## config.mk

```make
export PLATFORM = ihp-sg13g2
export DESIGN_NAME = subst_cipher_prog_flat
export DESIGN_NICKNAME = d
export VERILOG_FILES = /design/src/rtl/subst_cipher_prog_if.sv /design/src/rtl/subst_cipher_prog.sv /design/src/flat_wrapper.sv
export SDC_FILE = /design/constraint.sdc
export NUM_CORES = 1
export LEC_CHECK = 0
export BUFFER_PORTS_ARGS = -buffer_cell sg13g2_buf_2
export CAP_MARGIN = 20
export CORE_MARGIN = 18
export CORE_UTILIZATION = 50
export CTS_CLUSTER_SIZE = 6
export DETAILED_ROUTE_END_ITERATION = 8
export GPL_TIMING_DRIVEN = 0
export PLACE_DENSITY = 0.7
export SYNTH_ARGS = -nofsm -noshare
export SYNTH_HDL_FRONTEND = slang
export SYNTH_SLANG_ARGS = --single-unit
```

## constraint.sdc

```tcl
create_clock -name CLK -period 2.1 [get_ports CLK]
set_input_delay 0.42 -clock CLK [delete_from_list [all_inputs] [get_ports CLK]]
set_output_delay 0.42 -clock CLK [all_outputs]
set_load 0.02 [all_outputs]
```

## src/rtl/subst_cipher_prog_if.sv

```systemverilog
// Handshake bundle for the programmable substitution cipher: request, result and table-write channels.
// Channel rule: a transfer happens on a rising edge where valid (or wr_en) and ready are both high.
interface subst_cipher_prog_if #(
    parameter int DIN_W  = 3,
    parameter int DOUT_W = 5
);
    logic              in_valid;
    logic              in_ready;
    logic              in_mode;
    logic [DOUT_W-1:0] in_data;
    logic              out_valid;
    logic              out_ready;
    logic [DOUT_W-1:0] out_data;
    logic              out_miss;
    logic              wr_en;
    logic [DIN_W-1:0]  wr_addr;
    logic [DOUT_W-1:0] wr_data;
    logic              wr_ready;

    modport master (
        output in_valid, in_mode, in_data, out_ready, wr_en, wr_addr, wr_data,
        input  in_ready, out_valid, out_data, out_miss, wr_ready
    );

    modport slave (
        input  in_valid, in_mode, in_data, out_ready, wr_en, wr_addr, wr_data,
        output in_ready, out_valid, out_data, out_miss, wr_ready
    );
endinterface

```

## src/rtl/subst_cipher_prog.sv

```systemverilog
// Programmable substitution cipher: table lookup for encrypt, one-entry-per-cycle
// reverse scan for decrypt, run-time writable table reloaded with key defaults on reset.
module subst_cipher_prog #(
    parameter int DIN_W   = 3,
    parameter int DOUT_W  = 5,
    parameter int KEY_MUL = 5,
    parameter int KEY_ADD = 3
) (
    input  logic               CLK,
    input  logic               nRST,
    subst_cipher_prog_if.slave bus,
    output logic [1:0]         fsm_state
);
    localparam int DEPTH = 2 ** DIN_W;

    typedef enum logic [1:0] {
        IDLE = 2'd0,
        SCAN = 2'd1,
        HOLD = 2'd2
    } state_t;

    state_t            state;
    logic [DOUT_W-1:0] tbl [DEPTH];
    logic [DOUT_W-1:0] key;
    logic [DIN_W-1:0]  idx;
    logic              out_valid_q;
    logic [DOUT_W-1:0] out_data_q;
    logic              out_miss_q;
    logic              accept;

    // Writes win over requests in IDLE; both channels are closed while busy.
    assign bus.wr_ready  = (state == IDLE);
    assign bus.in_ready  = (state == IDLE) && !bus.wr_en;
    assign accept        = bus.in_valid && bus.in_ready;

    assign bus.out_valid = out_valid_q;
    assign bus.out_data  = out_data_q;
    assign bus.out_miss  = out_miss_q;
    assign fsm_state     = state;

    always_ff @(posedge CLK) begin
        if (!nRST) begin
            state       <= IDLE;
            out_valid_q <= 1'b0;
            out_data_q  <= '0;
            out_miss_q  <= 1'b0;
            idx         <= '0;
            key         <= '0;
            // Truncation to DOUT_W bits gives the modulo 2**DOUT_W default entries.
            for (int i = 0; i < DEPTH; i++) begin
                tbl[i] <= DOUT_W'(i * KEY_MUL + KEY_ADD);
            end
        end else begin
            case (state)
                IDLE: begin
                    if (bus.wr_en) begin
                        tbl[bus.wr_addr] <= bus.wr_data;
                    end else if (accept) begin
                        if (!bus.in_mode) begin
                            out_data_q  <= tbl[bus.in_data[DIN_W-1:0]];
                            out_miss_q  <= 1'b0;
                            out_valid_q <= 1'b1;
                            state       <= HOLD;
                        end else begin
                            key   <= bus.in_data;
                            idx   <= '0;
                            state <= SCAN;
                        end
                    end
                end
                SCAN: begin
                    // Ascending scan, so duplicate entries resolve to the lowest index.
                    if (tbl[idx] == key) begin
                        out_data_q  <= DOUT_W'(idx);
                        out_miss_q  <= 1'b0;
                        out_valid_q <= 1'b1;
                        state       <= HOLD;
                    end else if (idx == DIN_W'(DEPTH - 1)) begin
                        out_data_q  <= '0;
                        out_miss_q  <= 1'b1;
                        out_valid_q <= 1'b1;
                        state       <= HOLD;
                    end else begin
                        idx <= idx + DIN_W'(1);
                    end
                end
                HOLD: begin
                    if (bus.out_ready) begin
                        out_valid_q <= 1'b0;
                        state       <= IDLE;
                    end
                end
                default: begin
                    out_valid_q <= 1'b0;
                    state       <= IDLE;
                end
            endcase
        end
    end
endmodule
```

## src/flat_wrapper.sv

```systemverilog
// flat-port wrapper written by rule: the top's interface ports become plain ports
module subst_cipher_prog_flat 
#(
    parameter int DIN_W   = 3,
    parameter int DOUT_W  = 5,
    parameter int KEY_MUL = 5,
    parameter int KEY_ADD = 3
)
  (CLK, nRST, fsm_state, bus_in_valid, bus_in_mode, bus_in_data, bus_out_ready, bus_wr_en, bus_wr_addr, bus_wr_data, bus_in_ready, bus_out_valid, bus_out_data, bus_out_miss, bus_wr_ready);
  subst_cipher_prog_if #(.DIN_W(DIN_W), .DOUT_W(DOUT_W)) bus_i ();
  input  logic CLK;
  input  logic nRST;
  output logic [1:0] fsm_state;
  input wire logic [$bits(bus_i.in_valid)-1:0] bus_in_valid;
  input wire logic [$bits(bus_i.in_mode)-1:0] bus_in_mode;
  input wire logic [$bits(bus_i.in_data)-1:0] bus_in_data;
  input wire logic [$bits(bus_i.out_ready)-1:0] bus_out_ready;
  input wire logic [$bits(bus_i.wr_en)-1:0] bus_wr_en;
  input wire logic [$bits(bus_i.wr_addr)-1:0] bus_wr_addr;
  input wire logic [$bits(bus_i.wr_data)-1:0] bus_wr_data;
  output wire logic [$bits(bus_i.in_ready)-1:0] bus_in_ready;
  output wire logic [$bits(bus_i.out_valid)-1:0] bus_out_valid;
  output wire logic [$bits(bus_i.out_data)-1:0] bus_out_data;
  output wire logic [$bits(bus_i.out_miss)-1:0] bus_out_miss;
  output wire logic [$bits(bus_i.wr_ready)-1:0] bus_wr_ready;
  assign bus_i.in_valid = bus_in_valid;
  assign bus_i.in_mode = bus_in_mode;
  assign bus_i.in_data = bus_in_data;
  assign bus_i.out_ready = bus_out_ready;
  assign bus_i.wr_en = bus_wr_en;
  assign bus_i.wr_addr = bus_wr_addr;
  assign bus_i.wr_data = bus_wr_data;
  assign bus_in_ready = bus_i.in_ready;
  assign bus_out_valid = bus_i.out_valid;
  assign bus_out_data = bus_i.out_data;
  assign bus_out_miss = bus_i.out_miss;
  assign bus_wr_ready = bus_i.wr_ready;
  subst_cipher_prog #(.DIN_W(DIN_W), .DOUT_W(DOUT_W), .KEY_MUL(KEY_MUL), .KEY_ADD(KEY_ADD)) u_core (.CLK(CLK), .nRST(nRST), .bus(bus_i), .fsm_state(fsm_state));
endmodule
```

## ihp-sg13g2_excerpts/config.mk

```make
# From ihp-sg13g2/config.mk (excerpt)
# The design's config.mk overrides what is set with ?=.
export DONT_USE_CELLS += \
sg13g2_lgcp_1 \
sg13g2_sighold \
sg13g2_slgcp_1 \
sg13g2_dfrbp_2
export IO_PLACER_V ?= Metal2
export IO_PLACER_H ?= Metal3
export CORE_MARGIN ?= 17.5
export PLACE_DENSITY ?= 0.65
export MIN_ROUTING_LAYER    ?= Metal2
export MAX_ROUTING_LAYER    ?= Metal5
```

## ihp-sg13g2_excerpts/tech.lef

```lef
# From ihp-sg13g2/lef/sg13g2_tech.lef (excerpt)
LAYER Metal2
  TYPE ROUTING ;
  DIRECTION VERTICAL ;
  PITCH 0.48 ;
  WIDTH 0.20 ;
END Metal2
LAYER Metal3
  TYPE ROUTING ;
  DIRECTION HORIZONTAL ;
  PITCH 0.42 ;
  WIDTH 0.20 ;
END Metal3
LAYER Metal4
  TYPE ROUTING ;
  DIRECTION VERTICAL ;
  PITCH 0.48 ;
  WIDTH 0.20 ;
END Metal4
LAYER Metal5
  TYPE ROUTING ;
  DIRECTION HORIZONTAL ;
  PITCH 0.42 ;
  WIDTH 0.20 ;
END Metal5
# From ihp-sg13g2/lef/sg13g2_stdcell.lef (excerpt)
SITE CoreSite
  CLASS CORE ;
  SIZE 0.48 BY 3.78 ;
END CoreSite
```

## ihp-sg13g2_excerpts/setRC.tcl

```tcl
# From ihp-sg13g2/setRC.tcl (excerpt)
# Resistance in kohm and capacitance in pF, per um of wire. Final timing uses extracted values instead.
set_layer_rc -layer Metal2 -resistance 2.53519E-03 -capacitance 1.69121E-04
set_layer_rc -layer Metal3 -resistance 1.54329E-03 -capacitance 1.82832E-04
set_layer_rc -layer Metal4 -resistance 6.31424E-04 -capacitance 1.66454E-04
set_layer_rc -layer Metal5 -resistance 6.84051E-04 -capacitance 8.57431E-05
set_wire_rc -signal -resistance 2.07259E-03 -capacitance 1.73072E-04
set_wire_rc -clock -resistance 2.48603E-03 -capacitance 1.44812E-04
```

## ihp-sg13g2_excerpts/cells.lib

```liberty
/* An excerpt, not the whole library; the values are those that the flow read. It holds, for a
   selection of cell families, the type with the most instances after synthesis of the first run. It
   also covers part of the worst setup path after synthesis of the first run. Delay tables are given
   for some arcs of that path, cut to the rows and columns near its slews and loads. Of an arc's
   conditions, only those that set its delay on the path are kept. Everything else is left out. */
/* ihp-sg13g2/lib/sg13g2_stdcell_typ_1p20V_25C.lib */
library (sg13g2_stdcell_typ_1p20V_25C) {
  delay_model : table_lookup;
  capacitive_load_unit (1,pf);
  leakage_power_unit : "1pW";
  time_unit : "1ns";
  voltage_unit : "1V";
  nom_temperature : 25;
  nom_voltage : 1.2;
  operating_conditions (sg13g2_stdcell_typ_1p20V_25C) {
    process : 1;
    temperature : 25;
    voltage : 1.2;
  }
  lu_table_template (TIMING_DELAY_7x7ds1) {
    variable_1 : input_net_transition;
    variable_2 : total_output_net_capacitance;
  }
  cell (sg13g2_a21oi_1) {
    area : 9.072;
    cell_leakage_power : 114.477;
    pin (Y) {
      direction : "output";
      function : "!((A1*A2)+B1)";
    }
    pin (A1) {
      direction : "input";
      capacitance : 0.00301392;
      rise_capacitance : 0.00298592;
      fall_capacitance : 0.00304192;
    }
    pin (A2) {
      direction : "input";
      capacitance : 0.00304949;
      rise_capacitance : 0.00309582;
      fall_capacitance : 0.00300316;
    }
    pin (B1) {
      direction : "input";
      capacitance : 0.00287829;
      rise_capacitance : 0.0029488;
      fall_capacitance : 0.00280779;
    }
  }
  cell (sg13g2_a221oi_1) {
    area : 14.5152;
    pin (Y) {
      direction : "output";
      function : "!((A1*A2)+(B1*B2)+C1)";
      timing () {
        related_pin : "A2";
        timing_sense : negative_unate;
        timing_type : combinational;
        when : "(A1 * B1 * !B2 * !C1)";
        cell_rise (TIMING_DELAY_7x7ds1) {
          index_1 ("0.0186, 0.0966, 0.174");
          index_2 ("0.001, 0.0234");
          values ( \
            "0.118621, 0.318279", \
            "0.148888, 0.349803", \
            "0.16945, 0.373222" \
          );
        }
      }
    }
    pin (A1) {
      direction : "input";
      capacitance : 0.00296655;
      rise_capacitance : 0.00294125;
      fall_capacitance : 0.00299185;
    }
    pin (A2) {
      direction : "input";
      capacitance : 0.00300247;
      rise_capacitance : 0.00305076;
      fall_capacitance : 0.00295419;
    }
    pin (B1) {
      direction : "input";
      capacitance : 0.00292453;
      rise_capacitance : 0.00291621;
      fall_capacitance : 0.00293285;
    }
    pin (B2) {
      direction : "input";
      capacitance : 0.00302059;
      rise_capacitance : 0.00308525;
      fall_capacitance : 0.00295594;
    }
    pin (C1) {
      direction : "input";
      capacitance : 0.0028559;
      rise_capacitance : 0.00293337;
      fall_capacitance : 0.00277843;
    }
  }
  cell (sg13g2_buf_16) {
    area : 45.36;
    pin (X) {
      direction : "output";
      function : "A";
      timing () {
        related_pin : "A";
        timing_sense : positive_unate;
        timing_type : combinational;
        cell_rise (TIMING_DELAY_7x7ds1) {
          index_1 ("0.0966, 0.174, 0.3294");
          index_2 ("0.001, 0.3744");
          values ( \
            "0.09361, 0.168776", \
            "0.118026, 0.195208", \
            "0.153532, 0.234971" \
          );
        }
      }
    }
    pin (A) {
      direction : "input";
      capacitance : 0.0170499;
      rise_capacitance : 0.0173358;
      fall_capacitance : 0.016764;
    }
  }
  cell (sg13g2_dfrbpq_1) {
    area : 48.9888;
    cell_leakage_power : 510.516;
    pin (Q) {
      direction : "output";
      function : "IQ";
      timing () {
        related_pin : "CLK";
        timing_sense : non_unate;
        timing_type : rising_edge;
        cell_rise (TIMING_DELAY_7x7ds1) {
          index_1 ("0.0186, 0.0966");
          index_2 ("0.0234, 0.039");
          values ( \
            "0.221556, 0.264872", \
            "0.259702, 0.303134" \
          );
        }
      }
    }
    pin (CLK) {
      direction : "input";
      capacitance : 0.00276968;
      rise_capacitance : 0.00296935;
      fall_capacitance : 0.00253673;
    }
    pin (D) {
      direction : "input";
      capacitance : 0.00141962;
      rise_capacitance : 0.00140953;
      fall_capacitance : 0.00142972;
    }
    pin (RESET_B) {
      direction : "input";
      capacitance : 0.00508666;
      rise_capacitance : 0.00509659;
      fall_capacitance : 0.00507838;
    }
    ff (IQ,IQN) {
      clear : "RESET_B'";
      clocked_on : "CLK";
      next_state : "D";
    }
  }
  cell (sg13g2_mux2_1) {
    area : 18.144;
    pin (X) {
      direction : "output";
      function : "(!S*A0)+(S*A1)";
      timing () {
        related_pin : "A1";
        timing_sense : positive_unate;
        timing_type : combinational;
        cell_fall (TIMING_DELAY_7x7ds1) {
          index_1 ("0.0186, 0.0966, 0.174");
          index_2 ("0.001, 0.0234");
          values ( \
            "0.0969935, 0.171768", \
            "0.128675, 0.204437", \
            "0.152699, 0.230586" \
          );
        }
      }
    }
    pin (A0) {
      direction : "input";
      capacitance : 0.00278055;
      rise_capacitance : 0.00282301;
      fall_capacitance : 0.00273808;
    }
    pin (A1) {
      direction : "input";
      capacitance : 0.00288461;
      rise_capacitance : 0.0029269;
      fall_capacitance : 0.00284232;
    }
    pin (S) {
      direction : "input";
      capacitance : 0.00505031;
      rise_capacitance : 0.00509659;
      fall_capacitance : 0.00500403;
    }
  }
  cell (sg13g2_nand2_2) {
    area : 10.8864;
    pin (Y) {
      direction : "output";
      function : "!(A*B)";
      timing () {
        related_pin : "B";
        timing_sense : negative_unate;
        timing_type : combinational;
        cell_fall (TIMING_DELAY_7x7ds1) {
          index_1 ("0.174, 0.3294");
          index_2 ("0.001, 0.0468");
          values ( \
            "0.0707263, 0.201703", \
            "0.0874377, 0.253501" \
          );
        }
      }
    }
    pin (A) {
      direction : "input";
      capacitance : 0.00559162;
      rise_capacitance : 0.00568422;
      fall_capacitance : 0.00549903;
    }
    pin (B) {
      direction : "input";
      capacitance : 0.00571313;
      rise_capacitance : 0.00595231;
      fall_capacitance : 0.00547395;
    }
  }
  cell (sg13g2_o21ai_1) {
    area : 9.072;
    cell_leakage_power : 126.64;
    pin (Y) {
      direction : "output";
      function : "!((A1+A2)*B1)";
      timing () {
        related_pin : "A2";
        timing_sense : negative_unate;
        timing_type : combinational;
        cell_rise (TIMING_DELAY_7x7ds1) {
          index_1 ("0.0966, 0.174");
          index_2 ("0.001, 0.0234");
          values ( \
            "0.0878974, 0.251992", \
            "0.108542, 0.286795" \
          );
        }
      }
    }
    pin (A1) {
      direction : "input";
      capacitance : 0.00337155;
      rise_capacitance : 0.00346418;
      fall_capacitance : 0.00327892;
    }
    pin (A2) {
      direction : "input";
      capacitance : 0.0033406;
      rise_capacitance : 0.00352754;
      fall_capacitance : 0.00315366;
    }
    pin (B1) {
      direction : "input";
      capacitance : 0.00320963;
      rise_capacitance : 0.00329962;
      fall_capacitance : 0.00311964;
    }
  }
  cell (sg13g2_xnor2_1) {
    area : 14.5152;
    pin (Y) {
      direction : "output";
      function : "!(A^B)";
      timing () {
        related_pin : "B";
        timing_sense : non_unate;
        timing_type : combinational;
        cell_rise (TIMING_DELAY_7x7ds1) {
          index_1 ("0.0186, 0.0966");
          index_2 ("0.001, 0.0234");
          values ( \
            "0.04714, 0.18021", \
            "0.0754391, 0.216223" \
          );
        }
      }
    }
    pin (A) {
      direction : "input";
      capacitance : 0.00562179;
      rise_capacitance : 0.00565498;
      fall_capacitance : 0.0055886;
    }
    pin (B) {
      direction : "input";
      capacitance : 0.00508831;
      rise_capacitance : 0.00510961;
      fall_capacitance : 0.00506701;
    }
  }
}
```

=== Word-level counts from Yosys, hierarchy flattened ===
Memory sizes are Yosys's and may differ from the RTL's. A register that Yosys moved wholly into a read port is not among the register bits.
Index checks and enable logic that the tools add are counted.

* $add $sub $neg: 1
* Equal/unequal tests: 12
* Mux-type cells: 41
* Bitwise gates (word level): 1
* Reduce and logical (&&, ||, !) cells: 11

{| class="wikitable"
|+ Operator list
! kind !! number
|-
| 2-to-1 mux 5 bit || 6
|-
| 2-to-1 mux 3 bit || 8
|-
| 2-to-1 mux 1 bit || 16
|-
| 2-to-1 mux 2 bit || 6
|-
| inequality test 2 bit (second input constant) || 6
|-
| one-hot mux 5 bit (2 select lines) || 1
|-
| AND reduction 5 bit || 2
|-
| AND reduction 4 bit || 2
|-
| one-hot mux 2 bit (3 select lines) || 1
|-
| one-hot mux 3 bit (2 select lines) || 1
|-
| AND reduction 6 bit || 1
|-
| == test 5 bit || 1
|-
| OR reduction 5 bit || 1
|-
| adder 3 x 1 -> 3 bit (second input constant) || 1
|-
| == test 3 bit (second input constant) || 1
|-
| inequality test 3 x 1 -> 1 bit (second input constant) || 1
|-
| one-hot mux 1 bit (3 select lines) || 1
|-
| == test 2 x 1 -> 1 bit (second input constant) || 1
|-
| == test 2 bit (second input constant) || 1
|-
| logical AND 1 bit || 2
|-
| logical NOT 2 bit || 1
|-
| inequality test 2 x 1 -> 1 bit (second input constant) || 1
|-
| one-hot mux 1 bit (2 select lines) || 1
|-
| nonzero test 2 bit || 1
|-
| other kinds (2) || 2
|}

* Bits in registers: 17
* Bits in writable memories: 40
* Input bits: 19
* Output and inout bits: 11
* Memories kept: 1

{| class="wikitable"
|+ Memory list
! name !! depth !! width !! read ports !! clocked after Yosys merged registers in !! wr ports !! line !! RTL
|-
| u_core.tbl || 8 || 5 || 2 || 1 || 8 || subst_cipher_prog.sv:23 || <nowiki>logic [DOUT_W-1:0] tbl [DEPTH];</nowiki>
|}

=== Longest topological paths before layout ===
Gate-level depths: netlist of the first run.

* Word-level depth: 8
* Depth in mapped cells: 8

=== Worst setup path before layout of the first run ===
OpenSTA, ideal clock, no wires.

* Path type: reg-to-reg
* Start point: reg with a tool-made name
* End point: reg u_core.out_data_q[1], in the netlist u_core.bus.out_data[1]
* Library setup time: 0.140 ns
* Arrival: 1.391 ns
* Required time: 1.960 ns
* Path slack: 0.570 ns
* Stages on the path, launching flop included: 9
* Buffers on the path: 1
* Clock period less this slack: 1.530 ns
* Cell sequence: dfrbpq_1 buf_16 mux4_1 mux2_1 xnor2_1 nand3_1 o21ai_1 nand2_2 a221oi_1

{| class="wikitable"
|+ RTL lines
! what !! line !! RTL
|-
| end signal, assigned || subst_cipher_prog.sv:60 || <nowiki>out_data_q <= tbl[bus.in_data[DIN_W-1:0]];</nowiki>
|-
| end signal, assigned || subst_cipher_prog.sv:74 || <nowiki>out_data_q <= DOUT_W'(idx);</nowiki>
|-
| end, declared || subst_cipher_prog.sv:27 || <nowiki>logic [DOUT_W-1:0] out_data_q;</nowiki>
|}

=== The excerpt's cells in the synthesized netlist of the first run ===
{| class="wikitable"
|+ Instances and area
! library cell !! number !! area (sq um)
|-
| dfrbpq_1 || 60 || 2939.3
|-
| o21ai_1 || 41 || 372.0
|-
| a21oi_1 || 40 || 362.9
|-
| mux2_1 || 8 || 145.2
|-
| xnor2_1 || 5 || 72.6
|-
| a221oi_1 || 2 || 29.0
|-
| buf_16 || 1 || 45.4
|-
| nand2_2 || 1 || 10.9
|-
| other types (22) || 169 || 1986.7
|-
| all cells || 327 || 5963.9
|}

=== Worst setup path after synthesis of the first run, arc by arc ===
OpenSTA, ideal clock, no wires.

* Path type: reg-to-reg
* Launch clock arrival: 0.0000 ns

{| class="wikitable"
|+ Arcs
! library cell !! pins !! edges !! input slew (ns) !! fanout !! load capacitance (pF) !! arc delay (ns)
|-
| dfrbpq_1 || CLK->Q || rise->rise || 0.0000 || 2 || 0.0272 || 0.2229
|-
| buf_16 || A->X || rise->rise || 0.1182 || 10 || 0.0746 || 0.1154
|-
| mux4_1 || S0->X || rise->fall || 0.0365 || 1 || 0.0028 || 0.2106
|-
| mux2_1 || A1->X || fall->fall || 0.0380 || 1 || 0.0051 || 0.1185
|-
| xnor2_1 || B->Y || fall->rise || 0.0414 || 1 || 0.0031 || 0.0681
|-
| nand3_1 || C->Y || rise->fall || 0.0596 || 6 || 0.0175 || 0.1725
|-
| o21ai_1 || A2->Y || fall->rise || 0.1672 || 5 || 0.0182 || 0.2427
|-
| nand2_2 || B->Y || rise->fall || 0.2236 || 3 || 0.0090 || 0.1007
|-
| a221oi_1 || A2->Y || fall->rise || 0.0621 || 1 || 0.0014 || 0.1392
|}

* Arrival: 1.3906 ns
* Required time: 1.9602 ns
* Path slack: 0.5696 ns

==> impl_metrics.tcl, run 1 <==
set metrics [dict create \
    status "finished, violations left" \
    violations "max-fanout violations" \
    cts_made_buffers 17 \
    fanout_violations 1 \
    gp_congestion 0.471 \
    hp-class "in -> reg" \
    dr_wl_metal4_um 816 \
    final_max_slew_viol_count 0 \
    area_growth_pct 21.1 \
    clock_sinks 60 \
    grt_pass1_wl_mm 19.8 \
    crit_path_end_kind "flop" \
    slowest_delay_ns 0.32 \
    crit_path_max_fanout 8 \
    tapCellCount 0 \
    worstSetupPathType "reg -> reg" \
    dpl.hpwl_mm 9.90 \
    fin_cells 457 \
    period_minus_slack_ns 1.99 \
    placedCellCount 434 \
    finalCritPeriodShare_pct 94.6 \
    clk_root_buffer_cell "buf_4" \
    viasPerCell 6.32 \
    final_cell_mix "dfrbpq_1 (60), tiehi (60), o21ai_1 (41)" \
    metal3_length_mm 5.11 \
    drive_gt1_share_pct 12.7 \
    drt-pass1-iter-count 4 \
    hp-start "bus_in_data[3]" \
    ys_warn_count 1 \
    startpoint_type "flop" \
    rr_endpoint "u_core.bus.out_data[2]" \
    reg2regPathDepth 9 \
    core_um2 11500 \
    max-vdd-ir-drop_mv 3.75 \
    synth.distinct_cells 30 \
    cp_num_buf_inv 2 \
    timing.final.hold_violations 0 \
    grt_usage_pct 8.70 \
    max_slew_margin_pct 84.8 \
    grt_max_degree 17 \
    clkTransAtPathRegs_ns 0.03 \
    io_pins 30 \
    hold_depth 3 \
    syn_inst 327 \
    numPortBuffers 27 \
    cp.arrival_ns 2.18 \
    final.setup.worst_slack_ns 0.113 \
    fin_nets 474 \
    fp.dieH_um 145 \
    r2r_setup_slack_ns 0.11 \
    drt_drc_violations_left 0 \
    rsz0062_at_grt "false" \
    cts_buffer_depth 2 \
    num_vias 2889 \
    final-setup-viol-count 0 \
    grt_overflow 0 \
    cts_tree "built" \
    grt_pass1_vias 2841 \
    leakage_nw 306 \
    worst_path_dominant_cell_family "simple AND/OR/NAND/NOR gates" \
    holdPathEnd "u_core.key[3]" \
    clk_latency_ns 0.34 \
    die_w_um 145 \
    p_per_area_nw_per_um2 371 \
    die-area_um2 21100 \
    synth_area_per_cell_um2 18.2 \
    clock_skew_ns 0.00470 \
    crit_path_top_delay_cell "nor3_1" \
    path_cells "buf_16 > buf_2 > mux4_1 > mux2_1 > xnor2_1 > nand3_1 > nor3_1 > a21oi_1 > a221oi_1" \
    fin_setup_tns_ns 0 \
    crit_required_ns 2.29 \
    synth_area_um2 5960 \
    wire_per_inst_um 27.9 \
    htreeDepth 4 \
    initial_core_util_pct 51.7 \
    drtIter0Drc 289 \
    worstMarginPinSlew_ns 0.382 \
    fmax_mhz 503 \
    drtAntennaViolNets 0 \
    antenna_found_initial 0 \
    preCtsSetupSlack_ns -0.0603 \
    antenna_cells 0 \
    ys_seq_elements 60 \
    cap_violations 0 \
    num_rows 28 \
    wl_metal2_mm 6.84 \
    utilization_pct 62.6 \
    wl_mm 12.8 \
    total_power_mw 2.68 \
    yosysSeqAreaShare_pct 49.3 \
]
-- registers in the layout, indices dropped and copies added, names as in the netlist, named ones only --
register              flops
u_core.tbl               40
u_core.bus.out_data       5
u_core.key                5
u_core.idx                3
u_core.fsm_state          2
u_core.bus.out_miss       1
u_core.bus.out_valid      1
-- how the worst max path moves through the flow --
stage,start,to,slack [ns],cells past startpoint
after detailed placement,flop,u_core.bus.out_data[2],-0.06,9
after floorplan,flop,u_core.bus.out_data[1],0.57,8
after global routing,flop,u_core.bus.out_data[2],0.03,9
after CTS,flop,u_core.bus.out_data[2],0.02,9
after global placement,bus_wr_en,u_core.bus.out_data[4],0.33,9
final,flop,u_core.bus.out_data[2],0.11,9
-- synth_stat cells --
library cell,number,area (um^2)
a21oi_1,40,363
a221oi_1,2,29.0
a22oi_1,1,10.8
and2_1,1,9.07
and4_1,1,14.5
buf_1,15,109
buf_16,1,45.4
buf_2,1,9.07
buf_8,1,23.6
dfrbpq_1,60,2940
inv_1,14,76.2
mux2_1,8,145
mux2_2,3,59.9
mux4_1,19,724
nand2_1,34,247
nand2_2,1,10.9
nand2b_1,7,63.5
nand3_1,20,181
nand3b_1,1,12.7
nand4_1,2,21.8
nor2_1,26,189
nor2b_1,3,27.2
nor2b_2,1,12.7
nor3_1,13,118
nor3_2,3,49.0
nor4_1,1,10.9
o21ai_1,41,372
or2_2,1,10.9
tiehi,1,7.26
xnor2_1,5,72.6
-- power breakdown --
group	internal, mW	total [mW]	switching [mW]
logic	0.0866	0.213	0.126
clock network	0.579	0.909	0.330
registers	1.54	1.56	0.0149
-- layer usage --
| layer | up-vias | part of all wire (%) | global-route usage, % |
|---|---|---|---|
| Metal2 | 1330 | 54 | 23.6 |
| Metal4 | 0 | 6.4 | 0.719 |
| Metal5 | - | 0 | 0 |
| Metal3 | 117 | 40 | 12.0 |
| Metal1 | 1442 | - | - |
-- cells by family after synthesis --
kind of cell,after synthesis,share of synthesized area [%]
muxes,30,15.6
buffers and inverters,32,4.41
xor gates and xnor gates,5,1.22
and+or+nand+nor,115,16.4
AOI/OAI and AO/OA,84,13.0
other,1,0.122
DFF,60,49.3
-- worst reg2reg max path: cells and delay by family, from the launching register on --
family	cells	stage delay, ns
compound gates	2	0.27
xor+xnor	1	0.08
mux	2	0.42
buf+inv	2	0.29
flops	1	0.25
simple gates	2	0.54
-- through the flow --
| stage | area [um^2] | hold slack [ns] |
|---|---|---|
| after detailed placement | 6790 | 0.278 |
| after floorplan | 6390 | 0.276 |
| after CTS | 7220 | 0.251 |
| after global placement | 6640 | 0.272 |
| after global routing | 7220 | 0.239 |
| final | 7220 | 0.259 |
-- cell type report --
class / count / area, um^2
repair buffers: 50 / 415
inverters: 14 / 76.2
multi-input cells: 234 / 2750
plain buffers: 18 / 187
fillers: 606 / 4310
tie cells: 60 / 435
clock inverters: 4 / 21.8
flip-flops and latches: 60 / 2940
clock buffers: 17 / 392
-- what timing repair did --
action / CTS / global route
hold buffers: 0 / 0
pin swaps: 1 / 0
setup endpoints to repair: 2 / 7
resized for setup: 0 / 1
setup buffers: 2 / 0
endpoints found under the hold margin: 0 / 0
No activity file was read; power rests on OpenSTA's default activity.
==> inputs of run 2 (changes only) <==
--- a/config.mk
+++ b/config.mk
@@ -9,6 +9,7 @@
 export CAP_MARGIN = 20
 export CORE_MARGIN = 18
 export CORE_UTILIZATION = 50
+export CTS_BUF_LIST = sg13g2_buf_16
 export CTS_CLUSTER_SIZE = 6
 export DETAILED_ROUTE_END_ITERATION = 8
 export GPL_TIMING_DRIVEN = 0
==> run 2 against run 1 <==
Compared with the run above: the flow still finishes with violations (max-fanout violations); clock-buffer cell count did not move; non-clock buffer count fell by 1; cell count decreased by 0.22%; sequential power is essentially flat; setup slack got worse by 0.028 ns; maximum frequency shrank 1.4%; flip-flop and latch count did not move; register-to-register slack worse by 0.03 ns; sequential share of layout area shrank 2.0 points; hold slack better by 0.039 ns; combinational power about the same; critical endpoint unchanged.
==> impl_metrics.tcl, run 2 (synthesis gave the netlist of run 1 again) <==
set metrics [dict create \
    drtAntennaViolNets 0 \
    fanout_violations 1 \
    path_cells "buf_16 > buf_2 > mux4_1 > mux2_1 > xnor2_1 > nand3_1 > nor3_1 > a21oi_1 > a221oi_1" \
    hp-start "u_core.bus.out_valid" \
    cts_hold_buffers 0 \
    timing.final.hold_violations 0 \
    drt-pass1-iter-count 4 \
    p_per_area_nw_per_um2 444 \
    drive_gt1_share_pct 12.5 \
    clock_skew_ns 0.00648 \
    fmax_mhz 496 \
    viasPerCell 6.40 \
    total_power_mw 3.37 \
    htreeDepth 4 \
    placed_area_um2 6790 \
    cap_violations 0 \
    cts_buffer_depth 2 \
    period_minus_slack_ns 2.01 \
    max-vdd-ir-drop_mv 3.55 \
    clock_sinks 60 \
    preCtsSetupSlack_ns -0.0603 \
    holdPathEnd "u_core.bus.out_valid" \
    crit_path_top_delay_cell "nor3_1" \
    wire_per_inst_um 28.3 \
    grt_pass1_wl_mm 20.0 \
    final_max_slew_viol_count 0 \
    num_rows 28 \
    crit_required_ns 2.16 \
    reg2regPathDepth 9 \
    final_cell_mix "dfrbpq_1 (60), tiehi (60), o21ai_1 (41)" \
    top_register "u_core.tbl" \
    fp.dieH_um 145 \
    dpl.hpwl_mm 9.90 \
    r2r_setup_slack_ns 0.09 \
    clk_root_buffer_cell "buf_16" \
    antenna_cells 0 \
    hp-class "reg -> reg" \
    grt_usage_pct 8.86 \
    rr_endpoint "u_core.bus.out_data[2]" \
    status "finished, violations left" \
    grt_pass1_vias 2842 \
    worst_path_dominant_cell_family "simple AND/OR/NAND/NOR gates" \
    startpoint_type "flop" \
    die-area_um2 21100 \
    cp.arrival_ns 2.08 \
    numPortBuffers 27 \
    stdcell_area_um2 7590 \
    wl_mm 12.9 \
    num_vias 2918 \
    rsz0062_at_grt "false" \
    drtIter0Drc 303 \
    grt_max_degree 17 \
    area_growth_pct 27.3 \
    gp_congestion 0.471 \
    slowest_delay_ns 0.31 \
    leakage_nw 297 \
    io_pins 30 \
    finalCritPeriodShare_pct 95.9 \
    clkTransAtPathRegs_ns 0.02 \
    violations "max-fanout violations" \
    cts_made_buffers 17 \
    worstMarginPinSlew_ns 0.362 \
    max_slew_margin_pct 85.6 \
    fin_nets 473 \
    cp_num_buf_inv 2 \
    final.setup.worst_slack_ns 0.0855 \
    initial_core_util_pct 51.7 \
    final-setup-viol-count 0 \
    worstSetupPathType "reg -> reg" \
    die_w_um 145 \
    antenna_found_initial 0 \
    crit_path_end_kind "flop" \
    crit_path_max_fanout 8 \
    core_um2 11500 \
    cts_tree "built" \
    hold_depth 2 \
    largest_register_ffs 40 \
    tapCellCount 0 \
    drt_drc_violations_left 0 \
    clk_latency_ns 0.21 \
    grt_overflow 0 \
]
==> run 2: final cells by class <==
cell class,instances,area [um^2]
fillers,564,3940
flip-flops and latches,60,2940
multi-input cells,234,2750
clock buffers,17,771
tie cells,60,435
repair buffers,49,406
plain buffers,18,187
inverters,14,76.2
clock inverters,4,21.8
==> run 2: per-stage QoR <==
stage          std cells  utilization [%]  setup TNS, ns  hold slack, ns
2_1_floorplan        386                -              0           0.276
3_3_place_gp         413             57.6              0           0.272
3_5_place_dp         434             58.9         -0.114           0.278
4_1_cts              456             65.8              0           0.298
5_1_grt              456             65.8              0           0.314
6_report             456             65.8              0           0.298
==> run 2: what timing repair did <==
action | in CTS | in global routing
gates resized for setup | 1 | 0
setup buffers | 1 | 0
endpoints found under the setup margin | 2 | 0
hold endpoints to repair | 0 | 0
==> run 2: worst max path at each step <==
stage | end | slack [ns] | cells after the start
global route | u_core.bus.out_data[2] | 0.007 | 9
detailed placement | u_core.bus.out_data[2] | -0.06 | 9
finish | u_core.bus.out_data[2] | 0.09 | 9
CTS | u_core.bus.out_data[2] | 0.11 | 9
global placement | u_core.bus.out_data[4] | 0.33 | 9
floorplan | u_core.bus.out_data[1] | 0.57 | 8
==> run 2: report_power, final <==
part	switching, mW	internal, mW
Clock	0.424	1.17
Combinational	0.127	0.0861
Sequential	0.0150	1.55
Total	0.566	2.80
==> run 2: worst register-to-register path, stage by stage (launching register included) <==
cell and delay, ns:
dfrbpq_1 0.24, buf_16 0.11, buf_2 0.18, mux4_1 0.28, mux2_1 0.14, xnor2_1 0.09, nand3_1 0.22, nor3_1 0.31
a21oi_1 0.15, a221oi_1 0.16
==> run 2: per-layer routing <==
| metal | wire length (um) | GRT usage [%] | vias to the layer above | part of all wire [%] |
|---|---|---|---|---|
| Metal2 | 6720 | 24.0 | 1316 | 52 |
| Metal5 | 0 | 0 | - | 0 |
| Metal1 | - | - | 1440 | - |
| Metal3 | 5140 | 12.3 | 162 | 40 |
| Metal4 | 1060 | 0.654 | 0 | 8.2 |
==> inputs of run 3 (changes only) <==
==> constraint.sdc (replaced) <==
create_clock -name CLK -period 2.01 [get_ports CLK]
set_input_delay 0.402 -clock CLK [delete_from_list [all_inputs] [get_ports CLK]]
set_output_delay 0.402 -clock CLK [all_outputs]
set_load 0.02 [all_outputs]
==> run 3 against run 2 <==
Compared with the run above: the run still ends with max-fanout violations unresolved; clock-buffer cell count unchanged; hold slack hardly changed; cell count rose by 0.44%; total power grew 4.6%; critical path depth up 1; setup slack improved by 0.028 ns; non-clock buffer count increased by 2; via count increased by 1.3%; flip-flop and latch count unchanged; register-to-register slack improved by 0.03 ns; wire length increased by 0.57%; sequential share of layout area decreased by 0.11 points; critical path type unchanged; largest cell class unchanged.
==> impl_metrics.tcl, run 3 (synthesis gave the netlist of run 1 again) <==
set metrics [dict create \
    htreeDepth 4 \
    crit_path_max_fanout 8 \
    metal2_usage_pct 24.0 \
    grt_overflow 0 \
    clock_skew_ns 0.00652 \
    final-setup-viol-count 0 \
    drt_drc_violations_left 0 \
    wire_per_inst_um 28.4 \
    timing.final.hold_violations 0 \
    num_vias 2957 \
    cts_made_buffers 17 \
    crit_path_end_kind "flop" \
    switching_power_mw 0.593 \
    cts_hold_buffers 0 \
    placedCellCount 434 \
    rsz0062_at_grt "false" \
    io_pins 30 \
    die_w_um 145 \
    fp.dieH_um 145 \
    grt.busiest_layer "Metal2" \
    status "finished, violations left" \
    top_register "u_core.tbl" \
    stdcell_area_um2 7610 \
    final_max_slew_viol_count 0 \
    numPortBuffers 27 \
    tapCellCount 0 \
    fmax_mhz 527 \
    clk_root_buffer_cell "buf_16" \
    preCtsSetupSlack_ns -0.150 \
    final.setup.worst_slack_ns 0.114 \
    max_slew_margin_pct 85.0 \
    cts_buffer_depth 2 \
    fillers 565 \
    initial_core_util_pct 51.7 \
    grt_max_degree 17 \
    drtIter0Drc 287 \
    period_minus_slack_ns 1.90 \
    crit_required_ns 2.10 \
    wl_mm 13.0 \
    share_comb_of_total_power_pct 6.4 \
    fin_hold_ws_ns 0.298 \
    largest_register_ffs 40 \
    num_rows 28 \
    max-vdd-ir-drop_mv 3.72 \
    fanout_violations 1 \
    worstMarginPinSlew_ns 0.377 \
    clkTransAtPathRegs_ns 0.02 \
    dpl.hpwl_mm 9.90 \
    viasPerCell 6.46 \
    grt_pass1_wl_mm 20.0 \
    drive_gt1_share_pct 12.7 \
    grt_util_metal4_pct 0.654 \
    fin_cells 458 \
    leakage_nw 295 \
    final_cell_mix "dfrbpq_1 (60), tiehi (60), o21ai_1 (41)" \
    swShare_pct 16.8 \
    use_metal3_pct 12.3 \
    grt_pass1_vias 2842 \
    drtAntennaViolNets 0 \
    cap_violations 0 \
    drt-pass1-iter-count 4 \
    clockPowerShare_pct 47.3 \
    antenna_found_initial 0 \
    die-area_um2 21100 \
    p_per_area_nw_per_um2 462 \
    worstSetupPathType "reg -> reg" \
    gp_congestion 0.471 \
    fin_setup_tns_ns 0 \
    antenna_cells 0 \
    r2r_setup_slack_ns 0.11 \
    hp-class "reg -> reg" \
    clk_latency_ns 0.21 \
    violations "max-fanout violations" \
    grt_usage_pct 8.86 \
    core_um2 11500 \
    finalCritPeriodShare_pct 94.3 \
    p_int_mw 2.93 \
    fin_nets 475 \
    clock_sinks 60 \
    cp.arrival_ns 1.98 \
    area_growth_pct 27.7 \
    seqPwrFrac_pct 46.3 \
    cts_tree "built" \
    placed_area_um2 6790 \
    startpoint_type "flop" \
]
## run 3: cell types whose count changed in the layout (fill, tap and decap cells not counted)
cell	delta
nor3_2	+1
buf_1	+2
nor3_1	-1
## run 3: timing repair
| action | in CTS | in global routing |
|---|---|---|
| pin swaps | 1 | 1 |
| setup buffers | 1 | 2 |
| setup endpoints to repair | 6 | 2 |
| resized for setup | 1 | 1 |
## run 3: area by class of cell
type                            instances  area [um^2]  share of cell area (%)
Timing Repair Buffer                   51          421                    5.53
Clock inverter                          4         21.8                   0.286
Buffer                                 18          187                    2.45
Sequential cell                        60         2940                    38.6
Multi-Input combinational cell        234         2760                    36.3
Tie cell                               60          435                    5.72
Inverter                               14         76.2                    1.00
Clock buffer                           17          771                    10.1
## run 3: path summary, 6_finish.rpt
path | cells after the start | to | start
hold / removal | 2 | u_core.bus.out_valid | u_core.bus.out_valid
hold reg to reg | 2 | u_core.bus.out_valid | u_core.bus.out_valid
setup / recovery | 10 | u_core.bus.out_valid | flop
setup reg to reg | 10 | u_core.bus.out_valid | flop
## run 3: critical path, stage by stage (launching register included)
cell	delay, ns
dfrbpq_1	0.24
buf_16	0.11
buf_2	0.18
mux2_2	0.22
mux4_1	0.21
xnor2_1	0.11
nand2_1	0.16
o21ai_1	0.22
buf_1	0.17
a21oi_1	0.09
nor2_1	0.07
## run 3: stage by stage
stage          power [mW]  util, %
6_report             3.52     66.0
5_1_grt              3.62     66.0
4_1_cts              3.53     65.8
3_5_place_dp         1.86     58.9
3_3_place_gp         1.84     57.6
2_1_floorplan        1.78        -
## run 3: power by group through the flow
stage,Sequential (mW),Combinational [mW],Clock [mW]
floorplan,1.64,0.138,0
global placement,1.64,0.205,0
detailed placement,1.64,0.218,0
CTS,1.63,0.220,1.68
global route,1.63,0.246,1.74
finish,1.63,0.225,1.67
## run 3: routing by layer
layer   vias up  wire, um
Metal5        -         0
Metal4        0       988
Metal3      153      5180
Metal2     1359      6820
Metal1     1445         -
